`config.mk`:
```
export PLATFORM = ihp-sg13g2
export DESIGN_NAME = data_bus_ctrl
export DESIGN_NICKNAME = d
export VERILOG_FILES = /design/src/rtl/data_bus_pkg.sv /design/src/rtl/data_bus_timer.sv /design/src/rtl/data_bus_ctrl.sv
export SDC_FILE = /design/constraint.sdc
export NUM_CORES = 1
export LEC_CHECK = 0
export ABC_CLOCK_PERIOD_IN_PS = 1460
export BUFFER_PORTS_ARGS = -buffer_cell sg13g2_buf_2
export CORE_UTILIZATION = 50
export CTS_CLUSTER_DIAMETER = 120
export DETAILED_ROUTE_END_ITERATION = 8
export GPL_ROUTABILITY_DRIVEN = 0
export HOLD_SLACK_MARGIN = 0.15
export MAX_ROUTING_LAYER = Metal4
export PLACE_DENSITY_LB_ADDON = 0.3
export SYNTH_ARGS = -nofsm -noshare
export SYNTH_HDL_FRONTEND = slang
export SYNTH_SLANG_ARGS = --single-unit
```
`constraint.sdc`:
```
create_clock -name Clock -period 1.46 [get_ports Clock]
set_clock_uncertainty 0.05 [all_clocks]
set_input_delay 0.292 -clock Clock [delete_from_list [all_inputs] [get_ports Clock]]
set_output_delay 0.292 -clock Clock [all_outputs]
set_load 0.05 [all_outputs]
```
`src/rtl/data_bus_pkg.sv`:
```
// Shared types and constants for the multi-device data bus controller.
// Consumed by data_bus_ctrl and its testbench.
package data_bus_pkg;

    typedef enum logic [1:0] {
        IDLE   = 2'd0,
        ACCESS = 2'd1,
        RDLAT  = 2'd2,
        DONE   = 2'd3
    } state_e;

    localparam logic [3:0]  DEV_MEM      = 4'h0;
    localparam logic [3:0]  DEV_FP       = 4'h1;
    localparam logic [15:0] ERR_DATA_DEF = 16'hDEAD;

endpackage

```
`src/rtl/data_bus_timer.sv`:
```
// Access watchdog for data_bus_ctrl: counts enabled cycles since the last clear.
// Only instantiated when DATA_BUS_TIMEOUT_EN is defined.
module data_bus_timer #(
    parameter int LIMIT = 255
) (
    input  logic clk,
    input  logic rst_n,
    input  logic clear,
    input  logic enable,
    output logic expired
);

    localparam int CW = $clog2(LIMIT + 1);

    logic [CW-1:0] count;

    always_ff @(posedge clk) begin
        if (!rst_n || clear) begin
            count <= '0;
        end else if (enable) begin
            count <= count + 1'b1;
        end
    end

    // Flags the cycle whose increment brings the count up to LIMIT.
    assign expired = enable && (count == CW'(LIMIT - 1));

endmodule

```
`src/rtl/data_bus_ctrl.sv`:
```
// Multi-device data bus controller: decodes the device from the upper address bits
// and runs one registered transaction at a time. Optional watchdog: DATA_BUS_TIMEOUT_EN.
module data_bus_ctrl
    import data_bus_pkg::*;
#(
    parameter int                  DATA_W       = 16,
    parameter int                  ADDR_W       = 16,
    parameter int                  DEV_SEL_W    = 4,
    parameter int                  NUM_DEV      = 2,
    parameter logic [NUM_DEV-1:0]  SYNC_RD_MASK = 2'b01,
    parameter logic [DATA_W-1:0]   ERR_DATA     = ERR_DATA_DEF,
    parameter int                  TIMEOUT_CYC  = 255
) (
    input  logic                          Clock,
    input  logic                          Reset,
    input  logic                          ReadData,
    input  logic                          WriteData,
    input  logic [ADDR_W-1:0]             DataAddr,
    input  logic [DATA_W-1:0]             BusIn,
    output logic [DATA_W-1:0]             BusOut,
    output logic                          Waitreq,
    output logic                          BusErr,
    output logic [NUM_DEV-1:0]            DevRead,
    output logic [NUM_DEV-1:0]            DevWrite,
    output logic [ADDR_W-DEV_SEL_W-1:0]   DevAddr,
    output logic [DATA_W-1:0]             DevWdata,
    input  logic [NUM_DEV*DATA_W-1:0]     DevRdata,
    input  logic [NUM_DEV-1:0]            DevWait,
    output state_e                        dbg_state
);

    state_e               state, state_n;
    logic [DEV_SEL_W-1:0] idx_in, idx_q;
    logic                 is_write_q;
    logic                 req, req_bad;
    logic [NUM_DEV-1:0]   req_onehot;
    logic                 sel_wait, sel_sync;
    logic [DATA_W-1:0]    sel_rdata;
    logic                 timeout;

    assign req       = ReadData | WriteData;
    assign idx_in    = DataAddr[ADDR_W-1 -: DEV_SEL_W];
    assign req_bad   = (int'(idx_in) >= NUM_DEV) || (ReadData && WriteData);
    assign Waitreq   = req && (state != DONE);
    assign dbg_state = state;

    // Decode the incoming index for strobes, and the latched index for device responses.
    always_comb begin
        req_onehot = '0;
        sel_wait   = 1'b0;
        sel_sync   = 1'b0;
        sel_rdata  = '0;
        for (int i = 0; i < NUM_DEV; i++) begin
            if (idx_in == DEV_SEL_W'(i)) begin
                req_onehot[i] = 1'b1;
            end
            if (idx_q == DEV_SEL_W'(i)) begin
                sel_wait  = DevWait[i];
                sel_sync  = SYNC_RD_MASK[i];
                sel_rdata = DevRdata[i*DATA_W +: DATA_W];
            end
        end
    end

`ifdef DATA_BUS_TIMEOUT_EN
    data_bus_timer #(
        .LIMIT (TIMEOUT_CYC)
    ) u_timer (
        .clk     (Clock),
        .rst_n   (Reset),
        .clear   (state == IDLE),
        .enable  ((state == ACCESS) || (state == RDLAT)),
        .expired (timeout)
    );
`else
    logic unused_timeout_cfg;
    assign unused_timeout_cfg = ^TIMEOUT_CYC;
    assign timeout = 1'b0;
`endif

    always_comb begin
        state_n = state;
        unique case (state)
            IDLE: begin
                if (req) begin
                    state_n = req_bad ? DONE : ACCESS;
                end
            end
            ACCESS: begin
                if (sel_wait) begin
                    if (timeout) begin
                        state_n = DONE;
                    end
                end else begin
                    state_n = (is_write_q || !sel_sync) ? DONE : RDLAT;
                end
            end
            RDLAT:   state_n = DONE;
            DONE:    state_n = IDLE;
            default: state_n = IDLE;
        endcase
    end

    always_ff @(posedge Clock) begin
        if (!Reset) begin
            state      <= IDLE;
            BusOut     <= '0;
            BusErr     <= 1'b0;
            DevRead    <= '0;
            DevWrite   <= '0;
            DevAddr    <= '0;
            DevWdata   <= '0;
            idx_q      <= '0;
            is_write_q <= 1'b0;
        end else begin
            state <= state_n;
            case (state)
                IDLE: begin
                    if (req) begin
                        idx_q      <= idx_in;
                        DevAddr    <= DataAddr[ADDR_W-DEV_SEL_W-1:0];
                        DevWdata   <= BusIn;
                        is_write_q <= WriteData;
                        if (req_bad) begin
                            BusErr <= 1'b1;
                            BusOut <= ERR_DATA;
                        end else begin
                            DevRead  <= ReadData  ? req_onehot : '0;
                            DevWrite <= WriteData ? req_onehot : '0;
                        end
                    end
                end
                ACCESS: begin
                    if (state_n != ACCESS) begin
                        DevRead  <= '0;
                        DevWrite <= '0;
                        // Leaving while the device still waits can only be a watchdog abort.
                        if (sel_wait) begin
                            BusErr <= 1'b1;
                            BusOut <= ERR_DATA;
                        end else if (is_write_q) begin
                            BusErr <= 1'b0;
                        end else if (!sel_sync) begin
                            BusErr <= 1'b0;
                            BusOut <= sel_rdata;
                        end
                    end
                end
                RDLAT: begin
                    BusErr <= 1'b0;
                    BusOut <= sel_rdata;
                end
                default: ;
            endcase
        end
    end

endmodule

```
`ihp-sg13g2_excerpts/config.mk`:
```
# Excerpt of ihp-sg13g2/config.mk
# The design's config.mk overrides what is set with ?=.
export DONT_USE_CELLS += \
sg13g2_lgcp_1 \
sg13g2_sighold \
sg13g2_slgcp_1 \
sg13g2_dfrbp_2
export IO_PLACER_V ?= Metal2
export IO_PLACER_H ?= Metal3
export CORE_MARGIN ?= 17.5
export PLACE_DENSITY ?= 0.65
export MIN_ROUTING_LAYER    ?= Metal2
export MAX_ROUTING_LAYER    ?= Metal5
```
`ihp-sg13g2_excerpts/tech.lef`:
```
# Excerpt of ihp-sg13g2/lef/sg13g2_tech.lef
LAYER Metal2
  TYPE ROUTING ;
  DIRECTION VERTICAL ;
  PITCH 0.48 ;
  WIDTH 0.20 ;
END Metal2
LAYER Metal3
  TYPE ROUTING ;
  DIRECTION HORIZONTAL ;
  PITCH 0.42 ;
  WIDTH 0.20 ;
END Metal3
LAYER Metal4
  TYPE ROUTING ;
  DIRECTION VERTICAL ;
  PITCH 0.48 ;
  WIDTH 0.20 ;
END Metal4
LAYER Metal5
  TYPE ROUTING ;
  DIRECTION HORIZONTAL ;
  PITCH 0.42 ;
  WIDTH 0.20 ;
END Metal5
# Excerpt of ihp-sg13g2/lef/sg13g2_stdcell.lef
SITE CoreSite
  CLASS CORE ;
  SIZE 0.48 BY 3.78 ;
END CoreSite
```
`ihp-sg13g2_excerpts/setRC.tcl`:
```
# Excerpt of ihp-sg13g2/setRC.tcl
# kohm/um and pF/um, for estimates until the routed wires are extracted.
set_layer_rc -layer Metal2 -resistance 2.53519E-03 -capacitance 1.69121E-04
set_layer_rc -layer Metal3 -resistance 1.54329E-03 -capacitance 1.82832E-04
set_layer_rc -layer Metal4 -resistance 6.31424E-04 -capacitance 1.66454E-04
set_layer_rc -layer Metal5 -resistance 6.84051E-04 -capacitance 8.57431E-05
set_wire_rc -signal -resistance 2.07259E-03 -capacitance 1.73072E-04
set_wire_rc -clock -resistance 2.48603E-03 -capacitance 1.44812E-04
```
`ihp-sg13g2_excerpts/cells.lib`:
```
/* Excerpt of the cell library that the flow read, with its values unchanged. It holds, for a
   selection of cell families, the type with the most total area after synthesis of the first run.
   Some cells of the worst setup path after layout of the first run are included. Some of that
   path's arcs have their delay table, with only the index points near the path's slews and loads.
   Of an arc's conditions, only those that set its delay on the path are kept. The other tables are
   samples, cut to their first index points. Everything else is left out. */
/* ihp-sg13g2/lib/sg13g2_stdcell_typ_1p20V_25C.lib */
library (sg13g2_stdcell_typ_1p20V_25C) {
  delay_model : table_lookup;
  capacitive_load_unit (1,pf);
  leakage_power_unit : "1pW";
  time_unit : "1ns";
  voltage_unit : "1V";
  nom_temperature : 25;
  nom_voltage : 1.2;
  operating_conditions (sg13g2_stdcell_typ_1p20V_25C) {
    process : 1;
    temperature : 25;
    voltage : 1.2;
  }
  lu_table_template (TIMING_DELAY_7x7ds1) {
    variable_1 : input_net_transition;
    variable_2 : total_output_net_capacitance;
  }
  power_lut_template (passive_POWER_7x1ds1) {
    variable_1 : input_transition_time;
  }
  cell (sg13g2_a21oi_1) {
    area : 9.072;
    cell_leakage_power : 114.477;
    pin (Y) {
      direction : "output";
      function : "!((A1*A2)+B1)";
    }
    pin (A1) {
      direction : "input";
      capacitance : 0.00301392;
      rise_capacitance : 0.00298592;
      fall_capacitance : 0.00304192;
    }
    pin (A2) {
      direction : "input";
      capacitance : 0.00304949;
      rise_capacitance : 0.00309582;
      fall_capacitance : 0.00300316;
    }
    pin (B1) {
      direction : "input";
      capacitance : 0.00287829;
      rise_capacitance : 0.0029488;
      fall_capacitance : 0.00280779;
    }
  }
  cell (sg13g2_a22oi_1) {
    area : 10.8486;
    pin (Y) {
      direction : "output";
      function : "!((A1*A2)+(B1*B2))";
      timing () {
        related_pin : "A2";
        timing_sense : negative_unate;
        timing_type : combinational;
        when : "(A1 * B1)";
        cell_fall (TIMING_DELAY_7x7ds1) {
          index_1 ("0.0186, 0.0966, 0.174");
          index_2 ("0.001, 0.0234");
          values ( \
            "0.0483823, 0.143352", \
            "0.0785711, 0.180684", \
            "0.0991092, 0.213344" \
          );
        }
      }
    }
    pin (A1) {
      direction : "input";
      capacitance : 0.00310361;
      rise_capacitance : 0.00308057;
      fall_capacitance : 0.00312665;
    }
    pin (A2) {
      direction : "input";
      capacitance : 0.00309569;
      rise_capacitance : 0.00314706;
      fall_capacitance : 0.00304433;
    }
    pin (B1) {
      direction : "input";
      capacitance : 0.00303787;
      rise_capacitance : 0.00317505;
      fall_capacitance : 0.0029007;
    }
    pin (B2) {
      direction : "input";
      capacitance : 0.00301539;
      rise_capacitance : 0.00307879;
      fall_capacitance : 0.002952;
    }
  }
  cell (sg13g2_and2_1) {
    area : 9.072;
    cell_leakage_power : 137.61;
    pin (X) {
      direction : "output";
      function : "(A*B)";
    }
    pin (A) {
      direction : "input";
      capacitance : 0.00254256;
      rise_capacitance : 0.00254437;
      fall_capacitance : 0.00254074;
    }
    pin (B) {
      direction : "input";
      capacitance : 0.00253612;
      rise_capacitance : 0.0025895;
      fall_capacitance : 0.00248274;
    }
  }
  cell (sg13g2_buf_2) {
    area : 9.072;
    pin (X) {
      direction : "output";
      function : "A";
      timing () {
        related_pin : "A";
        timing_sense : positive_unate;
        timing_type : combinational;
        cell_fall (TIMING_DELAY_7x7ds1) {
          index_1 ("0.0186, 0.0966, 0.174");
          index_2 ("0.001, 0.0468");
          values ( \
            "0.0610477, 0.122568", \
            "0.0973287, 0.160149", \
            "0.121182, 0.185907" \
          );
        }
      }
    }
    pin (A) {
      direction : "input";
      capacitance : 0.00261926;
      rise_capacitance : 0.002663;
      fall_capacitance : 0.00257552;
    }
  }
  cell (sg13g2_dfrbpq_1) {
    area : 48.9888;
    cell_leakage_power : 510.516;
    pin (Q) {
      direction : "output";
      function : "IQ";
      timing () {
        related_pin : "CLK";
        timing_sense : non_unate;
        timing_type : rising_edge;
        cell_fall (TIMING_DELAY_7x7ds1) {
          index_1 ("0.0186, 0.0966");
          index_2 ("0.0234, 0.039, 0.0648");
          values ( \
            "0.209118, 0.243731, 0.300859", \
            "0.246853, 0.281603, 0.338701" \
          );
        }
      }
    }
    pin (CLK) {
      direction : "input";
      capacitance : 0.00276968;
      rise_capacitance : 0.00296935;
      fall_capacitance : 0.00253673;
      internal_power () {
        rise_power (passive_POWER_7x1ds1) {
          index_1 ("0.0186, 0.0966, 0.174");
          values ( \
            "0.0110468, 0.0106605, 0.0106869" \
          );
        }
      }
    }
    pin (D) {
      direction : "input";
      capacitance : 0.00141962;
      rise_capacitance : 0.00140953;
      fall_capacitance : 0.00142972;
    }
    pin (RESET_B) {
      direction : "input";
      capacitance : 0.00508666;
      rise_capacitance : 0.00509659;
      fall_capacitance : 0.00507838;
    }
    ff (IQ,IQN) {
      clear : "RESET_B'";
      clocked_on : "CLK";
      next_state : "D";
    }
  }
  cell (sg13g2_mux2_1) {
    area : 18.144;
    cell_leakage_power : 246.339;
    pin (X) {
      direction : "output";
      function : "(!S*A0)+(S*A1)";
    }
    pin (A0) {
      direction : "input";
      capacitance : 0.00278055;
      rise_capacitance : 0.00282301;
      fall_capacitance : 0.00273808;
    }
    pin (A1) {
      direction : "input";
      capacitance : 0.00288461;
      rise_capacitance : 0.0029269;
      fall_capacitance : 0.00284232;
    }
    pin (S) {
      direction : "input";
      capacitance : 0.00505031;
      rise_capacitance : 0.00509659;
      fall_capacitance : 0.00500403;
    }
  }
  cell (sg13g2_nand2_1) {
    area : 7.2576;
    cell_leakage_power : 81.2456;
    pin (Y) {
      direction : "output";
      function : "!(A*B)";
    }
    pin (A) {
      direction : "input";
      capacitance : 0.00288593;
      rise_capacitance : 0.00292764;
      fall_capacitance : 0.00284422;
    }
    pin (B) {
      direction : "input";
      capacitance : 0.00297812;
      rise_capacitance : 0.00309603;
      fall_capacitance : 0.0028602;
    }
  }
  cell (sg13g2_nand2b_2) {
    area : 14.5152;
    pin (Y) {
      direction : "output";
      function : "!(!A_N*B)";
      timing () {
        related_pin : "A_N";
        timing_sense : positive_unate;
        timing_type : combinational;
        cell_fall (TIMING_DELAY_7x7ds1) {
          index_1 ("0.0186, 0.0966, 0.174");
          index_2 ("0.001, 0.0468, 0.078");
          values ( \
            "0.0842136, 0.188233, 0.254974", \
            "0.122387, 0.226631, 0.293458", \
            "0.148539, 0.254066, 0.320917" \
          );
        }
      }
    }
    pin (A_N) {
      direction : "input";
      capacitance : 0.00219968;
      rise_capacitance : 0.00223209;
      fall_capacitance : 0.00216728;
    }
    pin (B) {
      direction : "input";
      capacitance : 0.00561566;
      rise_capacitance : 0.00570838;
      fall_capacitance : 0.00552294;
    }
  }
  cell (sg13g2_o21ai_1) {
    area : 9.072;
    pin (Y) {
      direction : "output";
      function : "!((A1+A2)*B1)";
      timing () {
        related_pin : "A2";
        timing_sense : negative_unate;
        timing_type : combinational;
        cell_rise (TIMING_DELAY_7x7ds1) {
          index_1 ("0.0186, 0.0966, 0.174, 0.3294");
          index_2 ("0.001, 0.0234, 0.039");
          values ( \
            "0.0584838, 0.216364, 0.323736", \
            "0.0878974, 0.251992, 0.359716", \
            "0.108542, 0.286795, 0.394957", \
            "0.138326, 0.351492, 0.466028" \
          );
        }
      }
    }
    pin (A1) {
      direction : "input";
      capacitance : 0.00337155;
      rise_capacitance : 0.00346418;
      fall_capacitance : 0.00327892;
    }
    pin (A2) {
      direction : "input";
      capacitance : 0.0033406;
      rise_capacitance : 0.00352754;
      fall_capacitance : 0.00315366;
    }
    pin (B1) {
      direction : "input";
      capacitance : 0.00320963;
      rise_capacitance : 0.00329962;
      fall_capacitance : 0.00311964;
    }
  }
}
```
# ---- After elaboration in Yosys (flattened, before gate mapping)
# Index checks and enable logic that the tools add are counted.
dict set report totals {
  wordCells 75
  out_inout_bits 52
  input_bits 70
  reg_bits 56
}
dict set report op_classes {
  magnitude_cmp 1
  n_mux 36
  n_eq_ne 14
  n_reduce_logical 14
  bitwise_logic 1
}
# operator count
set ops {}
lappend ops {{$mux W16} 8}
lappend ops {{$pmux W16 S3} 1}
lappend ops {{$mux W2} 10}
lappend ops {{$mux W1} 13}
lappend ops {{$ne A2 B2 Y1 const B} 5}
lappend ops {{$eq A4 B1 Y1 const B} 2}
lappend ops {{$logic_not A4 Y1} 2}
lappend ops {{$pmux W2 S2} 2}
lappend ops {{$pmux W2 S4} 1}
lappend ops {{$ne A3 B3 Y1 const B} 2}
lappend ops {{$reduce_and A6 Y1} 1}
lappend ops {{$reduce_and A5 Y1} 1}
lappend ops {{$eq A2 B2 Y1 const B} 2}
lappend ops {{$ge A4 B2 Y1 const B} 1}
lappend ops {{$ne A4 B4 Y1 const B} 1}
lappend ops {{$reduce_and A4 Y1} 1}
lappend ops {{$pmux W1 S3} 1}
lappend ops {{$reduce_bool A3 Y1} 1}
lappend ops {{$eq A2 B1 Y1 const B} 1}
lappend ops {{$logic_and A1 B1 Y1} 2}
lappend ops {{$logic_not A2 Y1} 1}
lappend ops {{$logic_or A1 B1 Y1} 2}
lappend ops {{$ne A2 B1 Y1 const B} 1}
lappend ops {{$reduce_and A2 Y1} 1}
lappend ops {{3 further kinds} 3}

# ---- Depth between registers and ports, before layout
# Gate-level depths: netlist of the first run.
dict set report logic_depth {
  depth_word 11
  depth_mapped 6
  depth_no_buf 4
}

# ---- Worst setup path after synthesis of the first run
# No wires, ideal clock.
dict set report synth_path {
  kind {flip-flop to flip-flop}
  startpoint {reg state[0], in the netlist dbg_state[0]}
  endpoint {reg BusOut[13]}
  path_stages_with_launch 5
  setup_slack_ps 212
  synth_period_minus_slack_ps 1248
  arrival_time_ps 1080
  setup_ps 118
  required_ps 1292
  n_path_buf 0
  cell_sequence {dfrbpq_1 > nand2b_2 > nand3_1 > a221oi_1 > a21o_1}
}
dict set report synth_between {
  elab_chain_len 5
  word_cells_on_any_way 16
  classes_between {eq/ne: 9; mux: 4; reduce/logical: 3}
}
# item line_no
set synth_rtl {}
lappend synth_rtl {{start: declaration} data_bus_ctrl.sv:32} ;# state_e state, state_n;
lappend synth_rtl {{start signal: assignment} data_bus_ctrl.sv:116} ;# state <= state_n;
lappend synth_rtl {{$eq A2 B2 Y1 (tied with other cells)} data_bus_ctrl.sv:83} ;# unique case (state)
lappend synth_rtl {{$pmux W2 S4} data_bus_ctrl.sv:83}
lappend synth_rtl {{$ne A2 B1 Y1} data_bus_ctrl.sv:134} ;# if (state_n != ACCESS) begin
lappend synth_rtl {{$ne A2 B2 Y1 (no source line)} -}
lappend synth_rtl {{$reduce_and A6 Y1 (no source line)} -}
lappend synth_rtl {{end signal: assignment} data_bus_ctrl.sv:145} ;# BusOut <= sel_rdata;
lappend synth_rtl {{end signal: assignment} data_bus_ctrl.sv:151} ;# BusOut <= sel_rdata;
lappend synth_rtl {{end: declaration} data_bus_ctrl.sv:20} ;# output logic [DATA_W-1:0] BusOut,
# Several ways; a longest one is shown, not always the timed one.
# A chain may end at the register's enable or synchronous reset.

# ---- Worst setup path after layout of the first run
dict set report layout_path {
  startpoint {reg state[1], in the netlist dbg_state[1]}
  endpoint {reg BusOut[14]}
}
# The elaborated chain is that of the path after synthesis.

# ---- Use of the excerpt's cells after synthesis of the first run
# lib_cell count area_um2
set synth_cell_usage {}
lappend synth_cell_usage {dfrbpq_1 56 2743.4}
lappend synth_cell_usage {mux2_1 26 471.7}
lappend synth_cell_usage {a21oi_1 37 335.7}
lappend synth_cell_usage {nand2_1 42 304.8}
lappend synth_cell_usage {and2_1 10 90.7}
lappend synth_cell_usage {buf_2 6 54.4}
lappend synth_cell_usage {nand2b_2 3 43.5}
lappend synth_cell_usage {a22oi_1 1 10.8}
lappend synth_cell_usage {o21ai_1 1 9.1}
lappend synth_cell_usage {{types not in the excerpt (18)} 104 1016.1}
lappend synth_cell_usage {{all cells} 286 5080.3}

# ---- Cell delays on the worst setup path of the routed design of the first run
# Loads are pin plus wire capacitance. Wire resistance can move a delay away from a plain table lookup.
dict set report layout_launch {
  kind {flip-flop to flip-flop}
  launch_clock_arrival_ns 0.2283
}
# lib_cell arc edges input_wire_delay_ns in_slew_ns load_cap_pF cell_delay_ns
set layout_path_arcs {}
lappend layout_path_arcs {dfrbpq_1 CLK->Q rise->fall 0.0000 0.0467 0.0314 0.2402}
lappend layout_path_arcs {nand2b_2 A_N->Y fall->fall 0.0002 0.1015 0.0308 0.1917}
lappend layout_path_arcs {o21ai_1 A2->Y fall->rise 0.0003 0.1239 0.0124 0.1810}
lappend layout_path_arcs {a22oi_1 A2->Y rise->fall 0.0001 0.1609 0.0172 0.1769}
lappend layout_path_arcs {buf_2 A->X fall->fall 0.0002 0.1328 0.0407 0.1630}
lappend layout_path_arcs {a221oi_1 A2->Y fall->rise 0.0005 0.0767 0.0063 0.1884}
dict set report layout_capture {
  arrival_time_ns 1.3709
  required_ns 1.4906
  setup_slack_ns 0.1197
}

==> results.yml, run 1 <==
status:
  outcome: "finished, final reports clean"
worst_setup_path:
  crit_family: "compound AO/OA/AOI/OAI gates"
  regToRegStartpoint: "dbg_state[1]$_SDFF_PN0_"
  r2r_setup_slack_ns: 0.12
  crit_start: "dbg_state[1]$_SDFF_PN0_"
  crit_required_ns: 1.49
  reg2regPathDepth: 5
  reg2reg_to: "BusOut[14]$_SDFFE_PN0P_"
  criticalPathCategory: "register to register"
  crit_buf_inv: 1
  timing.critical_path.cells: "nand2b_2 > o21ai_1 > a22oi_1 > buf_2 > a221oi_1"
  cp.arrival_ns: 1.37
  crit_path_max_incr_delay_ns: 0.24
  cp_slowest_cell: "dfrbpq_1"
  critPathMaxFanout: 8
  start_kind: "register"
  crit_path_end_kind: "register"
sta:
  rsz0062_at_grt: "false"
  drv_fanout: 0
  period_needed_ns: 1.34
  hold_ws_ns: 0.176
  finalMaxSlewViolations: 0
  setup_viol: 0
  max_freq_mhz: 746
  worst_pin_slew_ns: 0.332
  period_share_pct: 91.8
  hold_viol: 0
  tns_ns: 0
  relSlewSlack_pct: 86.8
clock_network:
  cts-buffers-inserted: 9
  clk_latency_ns: 0.23
  clockBufferDepth: 2
  path_clk_slew_ns: 0.05
  htreeDepth: 3
  cts.sinks: 56
  cts_tree: "done"
  root_buffer: "buf_4"
place:
  dp_hpwl_mm: 8.93
  portBuffers: 121
power:
  p_leak_nw: 228
  power.total_mw: 4.45
  ir_drop_mv: 4.55
  powerDensity_nw_per_um2: 660
logic_synthesis:
  seq_area_frac_synth_pct: 54.0
  synth_area_leader_cell: "dfrbpq_1"
  synth_seq_cells: 56
  synth_ff_type: "dfrbpq_1"
  synth_top_cell_area_share_pct: 54.0
  synth.most_common_cell: "dfrbpq_1"
  yosys-top-cells-count: "dfrbpq_1 (56), nand2_1 (42), a21oi_1 (37)"
  syn-instance-count: 286
  ys_top_cells_by_area: "dfrbpq_1 (54%), mux2_1 (9.3%), a21oi_1 (6.6%)"
  synth.distinct_cells: 27
  netlist_area_um2: 5080
  ys_warn_count: 1
  avgSynthCellArea_um2: 17.8
cells_and_area:
  layout-drive-gt1-share_pct: 29.1
  multiInputGateArea_um2: 2070
  fin_util_pct: 68.3
  num_antenna_cells: 0
  seqCellArea_um2: 2740
  n_fill_cell: 511
  area_growth_pct: 32.6
  fin_nets: 553
floorplan:
  nWellTaps: 0
  fp.dieW_um: 136
  die_area_um2: 18400
  rows: 26
  core_um2: 9860
  initial_core_util_pct: 51.5
  die_h_um: 136
  io_pins: 122
route:
  detail_route.wirelength_mm: 10.7
  route.detailed.drc: 0
  ant_nets: 0
  wl_per_cell_um: 22.3
  first_pass_iters: 4
  drt-initial-drc-count: 109
  vias: 2409
  viasPerCell: 5.01
hold_path:
  whs_path_depth: 3
  hold_path_end: "DevWdata[7]$_SDFFE_PN0P_"
  hp-class: "primary input to register"
  min_from: "BusIn[7]"
flow_run:
  max-cap-violations: 0
global_routing:
  grt_max_degree: 9
  grt_usage_pct: 11.1
  overflow: 0
  grt_pass1_wl_mm: 16.5
  grt_pass1_vias: 2623
  antenna_found_initial: 0
==> layout by cell type (no fill, tap or decap) <==
cell type    n
buf_2      123
dfrbpq_1    56
tiehi       56
nand2_1     42
a21oi_1     37
nand2b_1    30
buf_1       27
mux2_1      26
inv_1       14
a221oi_1    13
and2_1      10
buf_4        9
nand3_1      8
nor2_1       8
a21o_1       5
nand2b_2     3
nor2_2       2
nor3_2       2
nand4_1      2
nor2b_2      1
o21ai_1      1
a22oi_1      1
nor2b_1      1
or2_1        1
xor2_1       1
or3_1        1
nand3b_1     1
==> registers in the layout, summed over array words and instances, names as in the netlist <==
signal / flops
DevRead: 2
dbg_state: 2
idx_q: 4
DevAddr: 12
DevWdata: 16
DevWrite: 2
is_write_q: 1
BusErr: 1
BusOut: 16
==> timing repair <==
action,4_1_cts,5_1_grt
resized for setup,0,1
endpoints found under the setup margin,0,2
hold buffers,0,0
setup buffers,0,0
==> metal layers <==
layer   global-route usage [%]  wire length (um)  up-vias  part of all wire [%]
Metal5                       -                 0        -                     0
Metal4                  0.0511               160        0                   1.5
Metal3                    13.1              4850       32                    45
Metal2                    19.5              5720     1030                    53
Metal1                       -                 -     1347                     -
==> worst max path at each step <==
stage / slack (ns) / endpoint / cells after the start
6_report: 0.12 / BusOut[14]$_SDFFE_PN0P_ / 5
5_1_grt: 0.0003 / BusOut[14]$_SDFFE_PN0P_ / 5
4_1_cts: 0.14 / BusOut[14]$_SDFFE_PN0P_ / 5
3_5_place_dp: 0.1 / DevAddr[9]$_SDFFE_PN0P_ / 7
3_3_place_gp: 0.13 / DevAddr[9]$_SDFFE_PN0P_ / 7
2_1_floorplan: 0.21 / BusOut[13]$_SDFFE_PN0P_ / 4
==> worst reg2reg max path, delay by kind of cell (launching register included) <==
| family | cells | stage delay [ns] |
|---|---|---|
| buffers and inverters | 1 | 0.16 |
| flip-flops | 1 | 0.24 |
| AND/OR/NAND/NOR | 1 | 0.19 |
| AO/OA/AOI/OAI | 3 | 0.55 |
==> metrics by stage <==
step	setup WS (ns)	cell area, um^2	std cells
3_3_place_gp	0.133	6600	472
3_5_place_dp	0.0964	6600	472
4_1_cts	0.141	6730	481
2_1_floorplan	0.212	5480	341
6_report	0.120	6740	481
5_1_grt	0.000345	6740	481
==> final cells by class <==
class | count | share of cell area [%]
sequential | 56 | 40.7
multi-input combinational | 196 | 30.7
timing repair buffer | 150 | 19.5
tie | 56 | 6.03
clock buffer | 9 | 1.94
inverter | 14 | 1.13
==> kinds of logic after synthesis <==
kind of cell | after synthesis | synth area share (%)
AOI/OAI and AO/OA | 57 | 12.0
xor gates and xnor gates | 1 | 0.286
buffers and inverters | 33 | 5.21
DFF | 56 | 54.0
muxes | 26 | 9.29
other | 1 | 0.143
and+or+nand+nor | 112 | 19.1
==> report_power, final <==
part	internal [mW]	switching, mW
sequential	2.42	0.0999
combinational	0.536	0.859
clock	0.227	0.307
total	3.18	1.27
(Power assumes the default switching activity.)
==> inputs of run 2 (changes only) <==
--- a/config.mk
+++ b/config.mk
@@ -5,12 +5,11 @@
 export SDC_FILE = /design/constraint.sdc
 export NUM_CORES = 1
 export LEC_CHECK = 0
-export ABC_CLOCK_PERIOD_IN_PS = 1460
-export BUFFER_PORTS_ARGS = -buffer_cell sg13g2_buf_2
-export CORE_UTILIZATION = 50
+export ABC_CLOCK_PERIOD_IN_PS = 1700
+export BUFFER_PORTS_ARGS = -buffer_cell sg13g2_buf_4
+export CORE_UTILIZATION = 54
 export CTS_CLUSTER_DIAMETER = 120
 export DETAILED_ROUTE_END_ITERATION = 8
-export GPL_ROUTABILITY_DRIVEN = 0
 export HOLD_SLACK_MARGIN = 0.15
 export MAX_ROUTING_LAYER = Metal4
 export PLACE_DENSITY_LB_ADDON = 0.3
==> constraint.sdc (replaced) <==
create_clock -name Clock -period 1.7 [get_ports Clock]
set_clock_uncertainty 0.05 [all_clocks]
set_input_delay 0.34 -clock Clock [delete_from_list [all_inputs] [get_ports Clock]]
set_output_delay 0.34 -clock Clock [all_outputs]
set_load 0.05 [all_outputs]
==> run 2 against run 1 <==
Effect of this change: hold slack better by 0.052 ns; critical path type unchanged; global-route usage is 1.6 points higher; largest power group unchanged; setup slack better by 0.18 ns; core utilization rose by 13 points; die area shrank 5.5%; cell count unchanged; combinational power down 5%; count of clock-buffer cells in the layout unchanged.
==> results.yml, run 2 (synthesis gave the netlist of run 1 again) <==
clock_network:
  post_cts_resized: 0
  root_buffer: "buf_4"
  ctsHoldBuffers: 0
  clockBufferDepth: 2
  path_clk_slew_ns: 0.05
  htreeDepth: 3
  cts_setup_buffers: 0
  cts-buffers-inserted: 9
  cts.sinks: 56
  cts_tree: "done"
  clk_latency_ns: 0.23
worst_setup_path:
  critPathMaxFanout: 8
  crit_path_end_kind: "register"
  timing.critical_path.cells: "nand2b_2 > o21ai_1 > a22oi_1 > buf_1 > a221oi_1"
  reg2regPathDepth: 5
  cp_slowest_cell: "dfrbpq_1"
  crit_family: "compound AO/OA/AOI/OAI gates"
  crit_required_ns: 1.72
  crit_path_max_incr_delay_ns: 0.24
  start_kind: "register"
  criticalPathCategory: "register to register"
  reg2reg_to: "BusOut[14]$_SDFFE_PN0P_"
  regToRegStartpoint: "dbg_state[1]$_SDFF_PN0_"
  cp.arrival_ns: 1.42
  crit_buf_inv: 1
  r2r_setup_slack_ns: 0.30
route:
  viasPerCell: 5.26
  first_pass_iters: 4
  detail_route.wirelength_mm: 11.7
  route.detailed.drc: 0
  drt-initial-drc-count: 163
  wl_per_cell_um: 24.3
  ant_nets: 0
  vias: 2532
floorplan:
  fp.dieW_um: 132
  rows: 25
  nWellTaps: 0
  die_h_um: 132
  initial_core_util_pct: 55.7
  die_area_um2: 17400
  io_pins: 122
  core_um2: 9120
power:
  p_leak_nw: 171
  power.total_mw: 3.96
  ir_drop_mv: 7.01
  powerDensity_nw_per_um2: 536
global_routing:
  grt_max_degree: 9
  antenna_found_initial: 0
  grt_usage_pct: 12.7
  grt_pass1_wl_mm: 17.7
  top_usage_layer: "Metal2"
  grt_util_metal3_pct: 13.0
  grt_use_metal4_pct: 0.0542
  overflow: 0
  grt_pass1_vias: 2607
  metal2_usage_pct: 25.0
place:
  portBuffers: 121
  place_inst: 472
  dp_hpwl_mm: 9.95
  dpl-instance-area_um2: 7260
  place_ws_ns: 0.236
  gp_congestion: 0.664
hold_path:
  min_from: "BusIn[4]"
  whs_path_depth: 3
  hp-class: "primary input to register"
  hold_path_end: "DevWdata[4]$_SDFFE_PN0P_"
sta:
  hold_viol: 0
  setup_viol: 0
  rsz0062_at_grt: "false"
  relSlewSlack_pct: 85.6
  tns_ns: 0
  hold_ws_ns: 0.228
  period_share_pct: 82.3
  worst_pin_slew_ns: 0.362
  setup_ws_ns: 0.301
  finalMaxSlewViolations: 0
  drv_fanout: 0
  period_needed_ns: 1.40
  max_freq_mhz: 715
cells_and_area:
  num_antenna_cells: 0
  multiInputGateArea_um2: 2060
  fin_cells: 481
  final_cell_area_um2: 7390
  n_fill_cell: 353
  reg_top3: "BusOut: 16 flops, DevWdata: 16 flops, DevAddr: 12 flops"
  final_common_cell: "buf_4"
  layout-drive-gt1-share_pct: 28.9
  fin_nets: 553
  final_cell_mix: "buf_4 (130), dfrbpq_1 (56), tiehi (56)"
  seqCellArea_um2: 2740
  fin_util_pct: 81.1
  area_growth_pct: 45.5
status:
  outcome: "finished, final reports clean"
flow_run:
  max-cap-violations: 0
[run 2: changes by cell type in the layout (fill, tap and decap cells not counted)]
| cell | delta |
|---|---|
| buf_4 | +121 |
| nor2b_2 | -1 |
| nor2b_1 | +1 |
| buf_2 | -121 |
[run 2: final cells by class]
| class | count | share of cell area (%) |
|---|---|---|
| Sequential cell | 56 | 37.1 |
| Multi-Input combinational cell | 196 | 27.9 |
| Timing Repair Buffer | 150 | 26.7 |
| Tie cell | 56 | 5.50 |
| Clock buffer | 9 | 1.77 |
| Inverter | 14 | 1.03 |
[run 2: power by group]
part	switching (mW)	internal (mW)
clock network	0.265	0.196
logic	0.755	0.575
registers	0.0960	2.07
total	1.12	2.85
[run 2: worst max-delay path by stage]
stage,from,to,slack [ns],cells after the start
finish,dbg_state[1]$_SDFF_PN0_,BusOut[14]$_SDFFE_PN0P_,0.30,5
global route,dbg_state[1]$_SDFF_PN0_,BusOut[14]$_SDFFE_PN0P_,0.17,5
CTS,dbg_state[1]$_SDFF_PN0_,BusOut[14]$_SDFFE_PN0P_,0.33,5
detailed placement,WriteData,DevWdata[11]$_SDFFE_PN0P_,0.24,8
global placement,WriteData,DevWdata[8]$_SDFFE_PN0P_,0.30,8
floorplan,dbg_state[0]$_SDFF_PN0_,BusOut[13]$_SDFFE_PN0P_,0.45,4
[run 2: worst min-delay path, stage by stage]
cell and delay [ns]:
buf_4 0.06, nand2_1 0.03, a21oi_1 0.05
[run 2: routing by layer]
layer	vias up	wire [um]	part of all wire, %
Metal1	1353	-	-
Metal2	1126	6580	56
Metal3	53	4830	41
Metal4	0	291	2.5
Metal5	-	0	0
==> inputs of run 3 (changes only) <==
--- a/config.mk
+++ b/config.mk
@@ -5,9 +5,10 @@
 export SDC_FILE = /design/constraint.sdc
 export NUM_CORES = 1
 export LEC_CHECK = 0
-export ABC_CLOCK_PERIOD_IN_PS = 1700
+export ABC_AREA = 1
+export ABC_CLOCK_PERIOD_IN_PS = 1200
 export BUFFER_PORTS_ARGS = -buffer_cell sg13g2_buf_4
-export CORE_UTILIZATION = 54
+export CORE_UTILIZATION = 45
 export CTS_CLUSTER_DIAMETER = 120
 export DETAILED_ROUTE_END_ITERATION = 8
 export HOLD_SLACK_MARGIN = 0.15
==> constraint.sdc (replaced) <==
create_clock -name Clock -period 1.2 [get_ports Clock]
set_clock_uncertainty 0.05 [all_clocks]
set_input_delay 0.24 -clock Clock [delete_from_list [all_inputs] [get_ports Clock]]
set_output_delay 0.24 -clock Clock [all_outputs]
set_load 0.05 [all_outputs]
==> run 3 against run 2 <==
Effect of this change: setup slack worse by 0.27 ns; combinational power grew 140%; critical path depth rose by 3; core utilization is 4.1 points lower; sequential share of layout area decreased by 3.6 points; hold slack got worse by 0.051 ns; first-iteration DRC count up 9.2%; register-to-register slack got worse by 0.27 ns; largest power group unchanged.
==> results.yml, run 3 <==
status:
  outcome: "finished, final reports clean"
cells_and_area:
  final_common_cell: "buf_4"
  num_antenna_cells: 0
  multiInputGateArea_um2: 1820
  layout-drive-gt1-share_pct: 32.2
  reg_top3: "BusOut: 16 flops, DevWdata: 16 flops, DevAddr: 12 flops"
  seqCellArea_um2: 2750
  fin_util_pct: 77.0
  final_cell_mix: "buf_4 (135), tiehi (56), dfrbpq_1 (51)"
  n_fill_cell: 450
  fin_nets: 639
  area_growth_pct: 65.0
logic_synthesis:
  netlist_area_um2: 4980
  syn-instance-count: 316
  ys_warn_count: 1
  synth.distinct_cells: 24
  synth_area_leader_cell: "dfrbpq_1"
  seq_area_frac_synth_pct: 55.1
  synth_comb_area_leader: "compound AO/OA/AOI/OAI gates"
  synth-xor-area-share_pct: 0
  muxShareOfSynthArea_pct: 0
  synth.most_common_cell: "dfrbpq_1"
  synth_seq_cells: 56
  yosys-top-cells-count: "dfrbpq_1 (56), inv_1 (47), a21oi_1 (42)"
  synth-simple-area-share_pct: 15.7
  ys_top_cells_by_area: "dfrbpq_1 (55%), a21oi_1 (7.6%), o21ai_1 (6.0%)"
  avgSynthCellArea_um2: 15.8
  synth_compound_area_share_pct: 20.1
  synth_ff_type: "dfrbpq_1"
  synth_top_cell_area_share_pct: 55.1
sta:
  relSlewSlack_pct: 92.4
  rsz0062_at_grt: "true"
  period_share_pct: 97.4
  period_needed_ns: 1.17
  tns_ns: 0
  worst_pin_slew_ns: 0.191
  finalMaxSlewViolations: 0
  setup_viol: 0
  max_freq_mhz: 856
  drv_fanout: 0
  hold_viol: 0
floorplan:
  rows: 27
  die_h_um: 140
  io_pins: 122
  die_area_um2: 19700
  initial_core_util_pct: 46.7
  nWellTaps: 0
  core_um2: 10700
  fp.dieW_um: 140
clock_network:
  htreeDepth: 3
  path_clk_slew_ns: 0.05
  cts.sinks: 56
  clk_latency_ns: 0.24
  cts-buffers-inserted: 9
  cts_tree: "done"
  root_buffer: "buf_4"
  clockBufferDepth: 2
route:
  first_pass_iters: 5
  route.detailed.drc: 0
  drt-initial-drc-count: 178
  ant_nets: 0
  wl_per_cell_um: 23.4
  viasPerCell: 5.23
  detail_route.wirelength_mm: 13.4
  vias: 3002
global_routing:
  grt_usage_pct: 12.9
  overflow: 0
  antenna_found_initial: 0
  grt_pass1_wl_mm: 20.4
  grt_pass1_vias: 2987
  grt_max_degree: 9
worst_setup_path:
  criticalPathCategory: "register to register"
  critPathMaxFanout: 4
  reg2regPathDepth: 8
  crit_path_end_kind: "register"
  cp.arrival_ns: 1.22
  start_kind: "register"
  crit_required_ns: 1.25
place:
  dp_hpwl_mm: 10.1
  portBuffers: 121
  gp_congestion: 0.700
power:
  p_leak_nw: 229
  ir_drop_mv: 12.2
  swShare_pct: 33.5
  switchingPower_mw: 2.45
  power.share.clock_pct: 10.2
  p_seq_share_pct: 46.9
  power.internal_mw: 4.87
  p_comb_share_pct: 42.9
  powerDensity_nw_per_um2: 890
hold_path:
  hp-class: "primary input to register"
  whs_path_depth: 3
flow_run:
  max-cap-violations: 0
-- run 3: logic make-up (layout without fill, tap and decap cells) --
logic type      Yosys count  after routing
compound gates          101            101
simple gates             89             89
buf+inv                  69            272
flops                    56             56
other cells               1             56
-- run 3: layout make-up --
| class | instances | share of cell area [%] |
|---|---|---|
| repair buffers | 206 | 33.8 |
| multi-input cells | 190 | 22.2 |
| clock buffers | 16 | 2.21 |
| inverters | 50 | 3.38 |
| flip-flops and latches | 56 | 33.5 |
| tie cells | 56 | 4.94 |
-- run 3: what timing repair did --
item,4_1_cts,5_1_grt
setup buffers,0,7
hold endpoints to repair,29,0
hold buffers,30,0
resized for setup,0,24
setup endpoints to repair,0,32
-- run 3: power groups by stage --
stage | registers (mW) | clock network (mW) | logic [mW]
floorplan | 4.16 | 0 | 1.00
finish | 3.43 | 0.745 | 3.14
CTS | 3.42 | 0.759 | 2.96
detailed placement | 3.46 | 0 | 2.89
global route | 3.47 | 0.832 | 3.37
global placement | 3.44 | 0 | 2.83
-- run 3: final timing paths --
kind / slack, ns / end / start
worst max register to register: 0.03 / BusOut[8]$_SDFFE_PN0P_ / idx_q[3]$_SDFFE_PN0P_
worst max-delay path: 0.03 / BusOut[8]$_SDFFE_PN0P_ / idx_q[3]$_SDFFE_PN0P_
worst min register to register: 0.25 / BusOut[2]$_SDFFE_PN0P_ / BusOut[2]$_SDFFE_PN0P_
worst min-delay path: 0.18 / idx_q[0]$_SDFFE_PN0P_ / DataAddr[12]
-- run 3: per-layer routing --
metal	vias to the layer above	track usage [%]	wire (um)
Metal2	1347	26.0	7790
Metal4	0	0.166	587
Metal5	-	-	0
Metal1	1552	-	-
Metal3	103	12.7	5030
-- run 3: critical path, stage by stage (launching register included) --
cell      delay, ns
dfrbpq_2       0.20
nor2_2         0.09
nand3_1        0.11
nand3_1        0.10
nand3_1        0.13
nand2_2        0.10
buf_8          0.09
nand2_1        0.07
a21oi_2        0.08
-- run 3: through the flow --
stage                     power (mW)  hold slack (ns)  worst slack (ns)  instances  cell area [um^2]
after global placement          6.27            0.236          -0.00208        522              7400
after CTS                       7.14            0.170            0.0363        568              8070
after detailed placement        6.35            0.235           -0.0557        522              7400
after global routing            7.67            0.151           -0.0341        574              8220
final                           7.32            0.177            0.0313        574              8220
after floorplan                 5.16            0.224            0.0223        371              5380
